`src/rtl/alu_seq_pkg.sv`:
```
// Shared types and constants for the ALU command sequencer.
// Covers the op codes, the ALU default value, the sequencer FSM states and the buffered command record.
package alu_seq_pkg;

    localparam logic [3:0] OP_ADD = 4'd0;
    localparam logic [3:0] OP_SUB = 4'd1;
    localparam logic [3:0] OP_MUL = 4'd2;
    localparam logic [3:0] OP_DIV = 4'd3;

    localparam logic [7:0] ALU_DEFAULT    = 8'hAC;
    localparam logic [7:0] DIVZERO_RESULT = 8'hFF;

    // Default tag width of a buffered command; the top-level TAG_W is expected to match it
    localparam int CMD_TAG_W = 4;

    typedef enum logic [1:0] {
        ST_IDLE,
        ST_ISSUE,
        ST_CAPTURE,
        ST_RESP
    } seq_state_t;

    typedef struct packed {
        logic [7:0]           a;
        logic [7:0]           b;
        logic [3:0]           op;
        logic [CMD_TAG_W-1:0] tag;
    } cmd_t;

    function automatic logic is_divzero(input cmd_t c);
        return (c.op == OP_DIV) && (c.b == 8'd0);
    endfunction

endpackage

```
`src/rtl/alu_seq_cmd_fifo.sv`:
```
// Command FIFO for the ALU sequencer. The head entry is read combinationally and writes are synchronous.
// The pointers carry an extra wrap bit so that full and empty can be told apart.
module alu_seq_cmd_fifo
    import alu_seq_pkg::*;
#(
    parameter int CMD_DEPTH = 4
) (
    input  logic clk,
    input  logic reset,
    input  logic push,
    input  cmd_t push_data,
    input  logic pop,
    output cmd_t head,
    output logic full,
    output logic empty
);

    localparam int IDX_W = $clog2(CMD_DEPTH);

    logic [IDX_W:0] wr_ptr;
    logic [IDX_W:0] rd_ptr;
    cmd_t           mem [CMD_DEPTH];

    always_ff @(posedge clk or posedge reset) begin
        if (reset) begin
            wr_ptr <= '0;
            rd_ptr <= '0;
        end else begin
            if (push) wr_ptr <= wr_ptr + (IDX_W+1)'(1);
            if (pop)  rd_ptr <= rd_ptr + (IDX_W+1)'(1);
        end
    end

    // Storage is not reset: an entry is only read after the pointers say it was written
    always_ff @(posedge clk) begin
        if (push) mem[wr_ptr[IDX_W-1:0]] <= push_data;
    end

    assign head  = mem[rd_ptr[IDX_W-1:0]];
    assign empty = (wr_ptr == rd_ptr);
    assign full  = (wr_ptr[IDX_W] != rd_ptr[IDX_W]) &&
                   (wr_ptr[IDX_W-1:0] == rd_ptr[IDX_W-1:0]);

endmodule

```
`src/rtl/alu_cmd_sequencer.sv`:
```
// Initiator for a registered ALU. It buffers commands, issues them, captures results and returns tagged responses.
// Optional macro ALU_SEQ_DIVZERO_CHECK_EN answers DIV-by-zero commands directly, without using the ALU.
module alu_cmd_sequencer
    import alu_seq_pkg::*;
#(
    parameter int CMD_DEPTH = 4,
    parameter int TAG_W     = CMD_TAG_W
) (
    input  logic             clk,
    input  logic             reset,
    input  logic             cmd_valid,
    output logic             cmd_ready,
    input  logic [7:0]       cmd_a,
    input  logic [7:0]       cmd_b,
    input  logic [3:0]       cmd_op,
    input  logic [TAG_W-1:0] cmd_tag,
    output logic [7:0]       alu_a,
    output logic [7:0]       alu_b,
    output logic [3:0]       alu_sel,
    input  logic [7:0]       alu_out,
    input  logic             alu_carry,
    output logic             rsp_valid,
    input  logic             rsp_ready,
    output logic [7:0]       rsp_result,
    output logic             rsp_carry,
    output logic [TAG_W-1:0] rsp_tag,
    output logic             rsp_err,
    output logic             busy
);

    seq_state_t       state;
    seq_state_t       state_nxt;
    cmd_t             cmd_in;
    cmd_t             head;
    logic             fifo_full;
    logic             fifo_empty;
    logic             push;
    logic             pop_p0;
    logic             divzero_p0;
    logic             capture_p2;
    logic [TAG_W-1:0] tag_p1;

    always_comb begin
        cmd_in     = '0;
        cmd_in.a   = cmd_a;
        cmd_in.b   = cmd_b;
        cmd_in.op  = cmd_op;
        cmd_in.tag = CMD_TAG_W'(cmd_tag);
    end

    assign cmd_ready = !fifo_full;
    assign push      = cmd_valid && !fifo_full;

    alu_seq_cmd_fifo #(
        .CMD_DEPTH (CMD_DEPTH)
    ) u_fifo (
        .clk       (clk),
        .reset     (reset),
        .push      (push),
        .push_data (cmd_in),
        .pop       (pop_p0),
        .head      (head),
        .full      (fifo_full),
        .empty     (fifo_empty)
    );

`ifdef ALU_SEQ_DIVZERO_CHECK_EN
    assign divzero_p0 = is_divzero(head);
`else
    assign divzero_p0 = 1'b0;
`endif

    always_ff @(posedge clk or posedge reset) begin
        if (reset) state <= ST_IDLE;
        else       state <= state_nxt;
    end

    // A pop happens from IDLE, or from RESP on handshake; a divide-by-zero pop jumps straight to RESP
    always_comb begin
        state_nxt  = state;
        pop_p0     = 1'b0;
        capture_p2 = 1'b0;
        case (state)
            ST_IDLE: begin
                if (!fifo_empty) begin
                    pop_p0    = 1'b1;
                    state_nxt = divzero_p0 ? ST_RESP : ST_ISSUE;
                end
            end
            ST_ISSUE: state_nxt = ST_CAPTURE;
            ST_CAPTURE: begin
                capture_p2 = 1'b1;
                state_nxt  = ST_RESP;
            end
            ST_RESP: begin
                if (rsp_ready) begin
                    if (!fifo_empty) begin
                        pop_p0    = 1'b1;
                        state_nxt = divzero_p0 ? ST_RESP : ST_ISSUE;
                    end else begin
                        state_nxt = ST_IDLE;
                    end
                end
            end
            default: state_nxt = ST_IDLE;
        endcase
    end

    // ---- issue stage (p1): operands to the ALU; capture stage (p2): result into response regs
    always_ff @(posedge clk or posedge reset) begin
        if (reset) begin
            alu_a      <= '0;
            alu_b      <= '0;
            alu_sel    <= '0;
            tag_p1     <= '0;
            rsp_result <= '0;
            rsp_carry  <= 1'b0;
            rsp_tag    <= '0;
        end else begin
            if (pop_p0) begin
                alu_a   <= head.a;
                alu_b   <= head.b;
                alu_sel <= head.op;
                tag_p1  <= TAG_W'(head.tag);
            end
            if (capture_p2) begin
                rsp_result <= alu_out;
                rsp_carry  <= alu_carry;
                rsp_tag    <= tag_p1;
            end else if (pop_p0 && divzero_p0) begin
                rsp_result <= DIVZERO_RESULT;
                rsp_carry  <= 1'b0;
                rsp_tag    <= TAG_W'(head.tag);
            end
        end
    end

`ifdef ALU_SEQ_DIVZERO_CHECK_EN
    always_ff @(posedge clk or posedge reset) begin
        if (reset)                     rsp_err <= 1'b0;
        else if (capture_p2)           rsp_err <= 1'b0;
        else if (pop_p0 && divzero_p0) rsp_err <= 1'b1;
    end
`else
    assign rsp_err = 1'b0;
`endif

    assign rsp_valid = (state == ST_RESP);
    assign busy      = (state != ST_IDLE) || !fifo_empty;

endmodule

```
`config.mk`:
```
export PLATFORM = ihp-sg13g2
export DESIGN_NAME = alu_cmd_sequencer
export DESIGN_NICKNAME = d
export VERILOG_FILES = /design/src/rtl/alu_seq_pkg.sv /design/src/rtl/alu_seq_cmd_fifo.sv /design/src/rtl/alu_cmd_sequencer.sv
export SDC_FILE = /design/constraint.sdc
export NUM_CORES = 1
export LEC_CHECK = 0
export CORE_AREA = 35 35 154 246
export DETAILED_ROUTE_END_ITERATION = 8
export DIE_AREA = 0 0 189 281
export DONT_BUFFER_PORTS = 1
export PLACE_DENSITY = 0.75
export SYNTH_ARGS = -nofsm -noshare
export SYNTH_HDL_FRONTEND = slang
export SYNTH_SLANG_ARGS = --single-unit
```
`constraint.sdc`:
```
create_clock -name clk -period 3.32 [get_ports clk]
set_input_delay 0.996 -clock clk [delete_from_list [all_inputs] [get_ports clk]]
set_output_delay 0.996 -clock clk [all_outputs]
set_load 0.03 [all_outputs]
```
# == Yosys cells after proc, flatten, opt, wreduce, memory -nomap -nowiden ==
# Memories as Yosys holds them, arrays and structs flattened. A register that Yosys moved wholly into a read port is not among the register bits.
# Cells that the tools add are included.
# word_totals
regBits,21
latchBits,0
mem_bits_rw,96
mem_bits_ro,0
inputBits,37
out_inout_bits,37
n_memories,1
# op_classes
n_addsub,2
n_mul,0
div_mod_pow,0
magnitude_cmp,0
eq_ne,8
shifts,0
muxes,13
bitwise_logic,0
reduce_logical,8
# memory_table
name,depth,width,read_ports,rd_clocked_by_memory_dff,wr,line_no,text
u_fifo.mem,4,24,1,1,1,alu_seq_cmd_fifo.sv:22,cmd_t mem [CMD_DEPTH];
# op_table
cell,n
two-way mux 8 bit,1
case mux 2 bit (4 select lines),1
two-way mux 1 bit,7
"adder 3 x 1 -> 3 bit, second input constant",2
"equality test 2 bit, second input constant",2
two-way mux 2 bit,2
two-way mux 4 bit,1
equality test 3 bit,1
"equality test 2 x 1 -> 1 bit, second input constant",1
equality test 2 bit,1
logical AND 1 bit,2
zero test 1 bit,2
zero test 2 bit,1
"inequality test 2 x 1 -> 1 bit, second input constant",1
"inequality test 2 bit, second input constant",1
case mux 1 bit (2 select lines),1
AND reduction 2 bit,1
nonzero test 2 bit,1
logical OR 1 bit,1
inequality test 1 bit,1

# == Longest topological paths before layout ==
# Gate-level depths: netlist (run 1).
# logic_depth
ltp_word,6
depth_mapped,8

# == Hierarchy ==
# A second synthesis (run 1) with hierarchy kept.
# unflattened
cells_unflattened,493
hier_area_um2,12334.3
# modules_own_cells
module,n_inst,cells_each,area_per_inst_um2,seq_area_each_um2
alu_seq_cmd_fifo,1,261,8193.8,4996.9
alu_cmd_sequencer,1,232,4140.5,1910.6

# == Worst setup path after synthesis (run 1) ==
# Ideal clock, no wire load.
# synth_timing
kind,register to output
startpoint,reg u_fifo.rd_ptr[0]
endpoint,out busy
arrival_ps,772
setup_slack_ps,1552
stages_incl_launch_ff,6
path_buffers,2
cell_sequence,dfrbpq_1 -> buf_16 -> xnor2_1 -> and3_1 -> buf_2 -> nand2_1
# synth_via
elab_chain_cells,3
# synth_rtl
item,line_no,text
start: declaration,alu_seq_cmd_fifo.sv:21,logic [IDX_W:0] rd_ptr;
start signal: assignment,alu_seq_cmd_fifo.sv:30,if (pop) rd_ptr <= rd_ptr + (IDX_W+1)'(1);
equality test 3 bit,alu_seq_cmd_fifo.sv:40,assign empty = (wr_ptr == rd_ptr);
zero test 1 bit,alu_cmd_sequencer.sv:149,assign busy = (state != ST_IDLE) || !fifo_empty;
logical OR 1 bit,alu_cmd_sequencer.sv:149,
end: declaration,alu_cmd_sequencer.sv:28,output logic busy
# Every way passes these cells.

# == Final worst setup path (run 1) ==
# layout_timing
startpoint,reg u_fifo.rd_ptr[1]
endpoint,out busy
# The elaborated chain is that of the path after synthesis.

==> results of run 1 <==
[flip-flops by register name, summed over array words and instances, names as in the netlist]
register / count
u_fifo.mem: 96
alu_sel: 4
alu_b: 8
rsp_carry: 1
rsp_tag: 4
state: 2
u_fifo.wr_ptr: 3
rsp_result: 8
u_fifo.rd_ptr: 3
alu_a: 8
tag_p1: 4
[layer usage]
| layer | global-route usage | wire (µm) |
|---|---|---|
| Metal5 | 0 | 0 |
| Metal3 | 0.0752 | 8300 |
| Metal4 | 0.00129 | 412 |
| Metal2 | 0.128 | 10600 |
[logic make-up after synthesis]
group	synth area share
AND/OR/NAND/NOR	0.0153
flip-flops	0.619
XOR/XNOR	0.0117
other	0.00130
AO/OA/AOI/OAI	0.00260
multiplexers	0.298
buffers and inverters	0.0516
[where the power goes]
group	switching [mW]	internal, mW
registers	0.553	3.52
clock network	0.603	1.44
logic	0.590	1.11
[stage by stage]
stage,hold WS [ns],setup WS (ns)
finish,0.314,1.04
global route,0.322,0.979
CTS,0.315,1.02
detailed placement,0.308,1.01
global placement,0.308,1.10
floorplan,0.282,1.33
[final timing paths]
kind                                    from                end  slack [ns]
setup / recovery            u_fifo.rd_ptr[1]               busy        1.04
hold / removal             u_fifo.mem[0][12]  u_fifo.mem[0][12]        0.31
setup reg to reg            u_fifo.rd_ptr[0]           alu_a[5]        1.13
hold reg to reg            u_fifo.mem[0][12]  u_fifo.mem[0][12]        0.31
max in group asynchronous              reset   u_fifo.wr_ptr[1]        1.92
min in group asynchronous              reset           alu_a[3]        1.09
[final cells by class]
type | count | area, µm² | share of cell area
Timing Repair Buffer | 36 | 290 | 0.0220
Multi-Input combinational cell | 188 | 3660 | 0.278
Tie cell | 97 | 704 | 0.0534
Clock buffer | 49 | 1500 | 0.114
Inverter | 6 | 38.1 | 0.00289
Sequential cell | 141 | 6910 | 0.524
Clock inverter | 13 | 70.8 | 0.00537
[critical path, cell delays in order, from the launching register on]
cell and delay [ns]:
dfrbpq_1 0.30, xnor2_1 0.15, and3_1 0.22, nand2_1 0.26
[synthesized netlist by cell type, drive strengths merged]
cell and n:
a21oi 1, dfrbpq 141, o21ai 1, buf 24
nand4 2, nor2 3, mux2 133, inv 6
xor2 4, tiehi 1, xnor2 5, nand2 4
nand2b 1, nor3 4, or2 1, and3 2
mux4 24, tielo 1, a22oi 1, and2 2
==> flow_summary.toml, run 1 <==
[worst_setup_path]
critPathKind = "register to output port"
cp-start-kind = "register"
cp.arrival_ns = 1.28
reg2reg_depth = 6
setup.worst_path.end_class = "output port"
crit_fanout = 7
worstPathRequired_ns = 2.32

[power_and_ir_drop]
leakage_nw = 831
power_mw = 7.81
ir_drop_mv = 5.68
p_per_area_nw_per_um2 = 593

[grt]
grt_use_total = 0.0498
grt_pass1_wl_mm = 29.4
grt_overflow = 0
grt_max_degree = 17
antenna_found_initial = 0
grt_pass1_vias = 3666

[logic_synthesis]
yosysWarnings = 1
syn_avg_cell_area_um2 = 30.9
synth.area.top_cells = "dfrbpq_1 62%, mux2_1 22%, mux4_1 8.2%, buf_16 2.0%, buf_8 1.9%"
synth.cell_area_um2 = 11200
synth_seq_cells = 141
synth_top_cell_by_area = "dfrbpq_1"
synth_top_area_frac = 0.619
synthDistinctLibCells = 26
synthCells = 361
synth-seq-area-share = 0.619

[final_layout]
final_common_cell = "dfrbpq_1"
diodes = 0
mostFrequentLayoutCells = "141 x dfrbpq_1, 133 x mux2_1, 96 x tiehi"
final_cells = 530
final_core_util = 0.534
area_growth_pct = 18.1
finalNetCount = 556
fillers = 1205
design_area_um2 = 13200
drive_above_1_share = 0.106

[drt]
routed_wirelength_mm = 19.3
drtIter0Drc = 165
vias = 3235
vias_per_cell = 6.10
wl_per_cell_um = 36.5
dr.pass1.iters = 4
ant_nets = 0
drcViolationCount = 0

[timing]
fmax_mhz = 439
finalSetupTns_ns = 0
finalClockSkew_ns = 0.00857
finalHoldViolCount = 0
rsz0062_at_grt = "no"
post-route-period-util = 0.686
finalCriticalPeriod_ns = 2.28
setup_viol = 0
drv_fanout = 1
drv_slew = 0
tightest_slew_ns = 0.627
slew_headroom = 0.750

[cts]
cts.reportedPaths.clkPinSlew_ns = 0.03
clk_path_buf_depth = 3
cts_htree_levels = 5
holdBufCountCts = 0
postCtsSetupBuffers = 0
cts_resized = 0
cts_tree = "built"
clk-insertion-delay-late_ns = 0.36
cts_num_sinks = 141
cts_buffers = 49
cts_root_buf = "buf_8"

[worst_hold_path]
min_path_type = "register to register"
hold_depth = 1

[run_status]
status = "finished with violations"
violations = "fanout limit"

[floorplanning]
initial_core_util = 0.453
coreArea_um2 = 24600
io_pins = 74
rows = 55
dieArea_um2 = 53100
tap_cells = 0
die_h_um = 281
dieWidth_um = 189

[placed_design]
place_area_um2 = 11600
dp_cells = 468
place.gp.congestion = 0.544
port_buffers = 0
dp_hpwl_mm = 14.8

[job]
drv_cap = 0
Note: power is estimated with default switching activity, not from simulation.
==> run 2, diff against run 1 <==
==> constraint.sdc (replaced) <==
create_clock -name clk -period 2.4 [get_ports clk]
set_input_delay 0.72 -clock clk [delete_from_list [all_inputs] [get_ports clk]]
set_output_delay 0.72 -clock clk [all_outputs]
set_load 0.03 [all_outputs]
==> flow_summary.toml, run 2 (synthesis results as in run 1) <==
[run_status]
status = "finished with violations"
violations = "fanout limit"

[timing]
holdWs_ns = 0.308
finalSetupTns_ns = 0
tightest_slew_ns = 0.462
fmax_mhz = 519
finalHoldViolCount = 0
drv_slew = 0
rsz0062_at_grt = "no"
finalClockSkew_ns = 0.00673
fin_ws_ns = 0.474
setup_viol = 0
drv_fanout = 1
slew_headroom = 0.816
finalCriticalPeriod_ns = 1.93
post-route-period-util = 0.803

[drt]
vias = 3172
vias_per_cell = 5.96
routed_wirelength_mm = 19.0
drcViolationCount = 0
wl_metal4_um = 146
drtIter0Drc = 157
ant_nets = 0
wl_per_cell_um = 35.7
dr.pass1.iters = 4
route.metal3.wl_mm = 8.08
wl_metal2_mm = 10.8

[power_and_ir_drop]
p_sw_mw = 2.40
p_per_area_nw_per_um2 = 819
p_int_mw = 8.38
ir_drop_mv = 13.2
p_sw_frac = 0.222
power_mw = 10.8
p_seq_frac = 0.521
p_clk_frac = 0.261
leakage_nw = 830
pwr-share-comb = 0.218

[cts]
cts_num_sinks = 141
cts_htree_levels = 5
cts_root_buf = "buf_8"
holdBufCountCts = 0
cts.reportedPaths.clkPinSlew_ns = 0.02
postCtsSetupBuffers = 0
clk_path_buf_depth = 3
cts_tree = "built"
cts_buffers = 49
clk-insertion-delay-late_ns = 0.36
cts_resized = 0

[final_layout]
design_area_um2 = 13200
final_cells = 532
drive_above_1_share = 0.105
diodes = 0
final_common_cell = "dfrbpq_1"
finalNetCount = 558
fillers = 1216
mostFrequentLayoutCells = "141 x dfrbpq_1, 133 x mux2_1, 96 x tiehi"
final_core_util = 0.534
area_growth_pct = 18.0
largest_register_ffs = 96

[floorplanning]
dieWidth_um = 189
io_pins = 74
tap_cells = 0
coreArea_um2 = 24600
rows = 55
die_h_um = 281
dieArea_um2 = 53100
initial_core_util = 0.453

[grt]
grt_max_degree = 17
grt_use_total = 0.0488
grt_pass1_vias = 3569
grt_overflow = 0
antenna_found_initial = 0
grt_pass1_wl_mm = 28.8

[worst_setup_path]
r2r_slack_ns = 0.77
crit_fanout = 7
worstPathRequired_ns = 1.68
setup.worst_path.end_class = "output port"
rr_endpoint = "u_fifo.mem[0][19]"
cp.arrival_ns = 1.21
reg2reg_from = "u_fifo.rd_ptr[1]"
critPathKind = "register to output port"
cp-start-kind = "register"
reg2reg_depth = 6

[job]
drv_cap = 0

[placed_design]
dp_cells = 470
dpl_worst_slack_ns = 0.505
place_area_um2 = 11600
place.gp.congestion = 0.546
port_buffers = 0
dp_hpwl_mm = 14.5

[worst_hold_path]
hold_depth = 1
hold_end = "u_fifo.wr_ptr[2]"
min_path_type = "register to register"
hp-start = "u_fifo.wr_ptr[2]"
==> run 2: cell types whose count changed in the layout (fill, tap and decap cells not counted), sizes merged <==
cell	previous run	this run
buf	85	87
==> run 2: worst max path at each step <==
stage,startpoint,endpoint,slack (ns),cells after the start
floorplan,reset,alu_a[0],0.69,1
global placement,rsp_ready,alu_b[2],0.56,5
detailed placement,rsp_ready,alu_b[5],0.50,5
CTS,u_fifo.rd_ptr[1],busy,0.42,3
global route,u_fifo.rd_ptr[1],busy,0.35,3
finish,u_fifo.rd_ptr[1],busy,0.47,3
==> run 2: final cells by class <==
| cell class | instances | area (µm²) | share of cell area |
|---|---|---|---|
| clock buffer | 49 | 1500 | 0.114 |
| clock inverter | 13 | 70.8 | 0.00537 |
| inverter | 6 | 38.1 | 0.00289 |
| multi-input combinational | 188 | 3660 | 0.278 |
| sequential | 141 | 6910 | 0.525 |
| tie | 97 | 704 | 0.0535 |
| timing repair buffer | 38 | 285 | 0.0216 |
==> run 2: metal layers <==
metal   track usage  up-vias  part of all wire
Metal1            -     1689                 -
Metal2        0.126     1453              0.57
Metal3       0.0746       28              0.43
Metal4            0        2            0.0077
Metal5            0        -           0.00058
==> run 2: worst max-delay path, stage by stage (launching register included) <==
cell and delay, ns:
dfrbpq_1 0.27, xnor2_1 0.14, and3_1 0.20, nand2_1 0.23
==> run 2: power by group through the flow <==
stage / combinational [mW] / sequential, mW / clock (mW)
2_1_floorplan: 2.25 / 5.41 / 0
3_3_place_gp: 2.29 / 5.63 / 0
3_5_place_dp: 2.36 / 5.68 / 0
4_1_cts: 2.37 / 5.66 / 2.84
5_1_grt: 2.54 / 5.75 / 2.95
6_report: 2.35 / 5.61 / 2.82
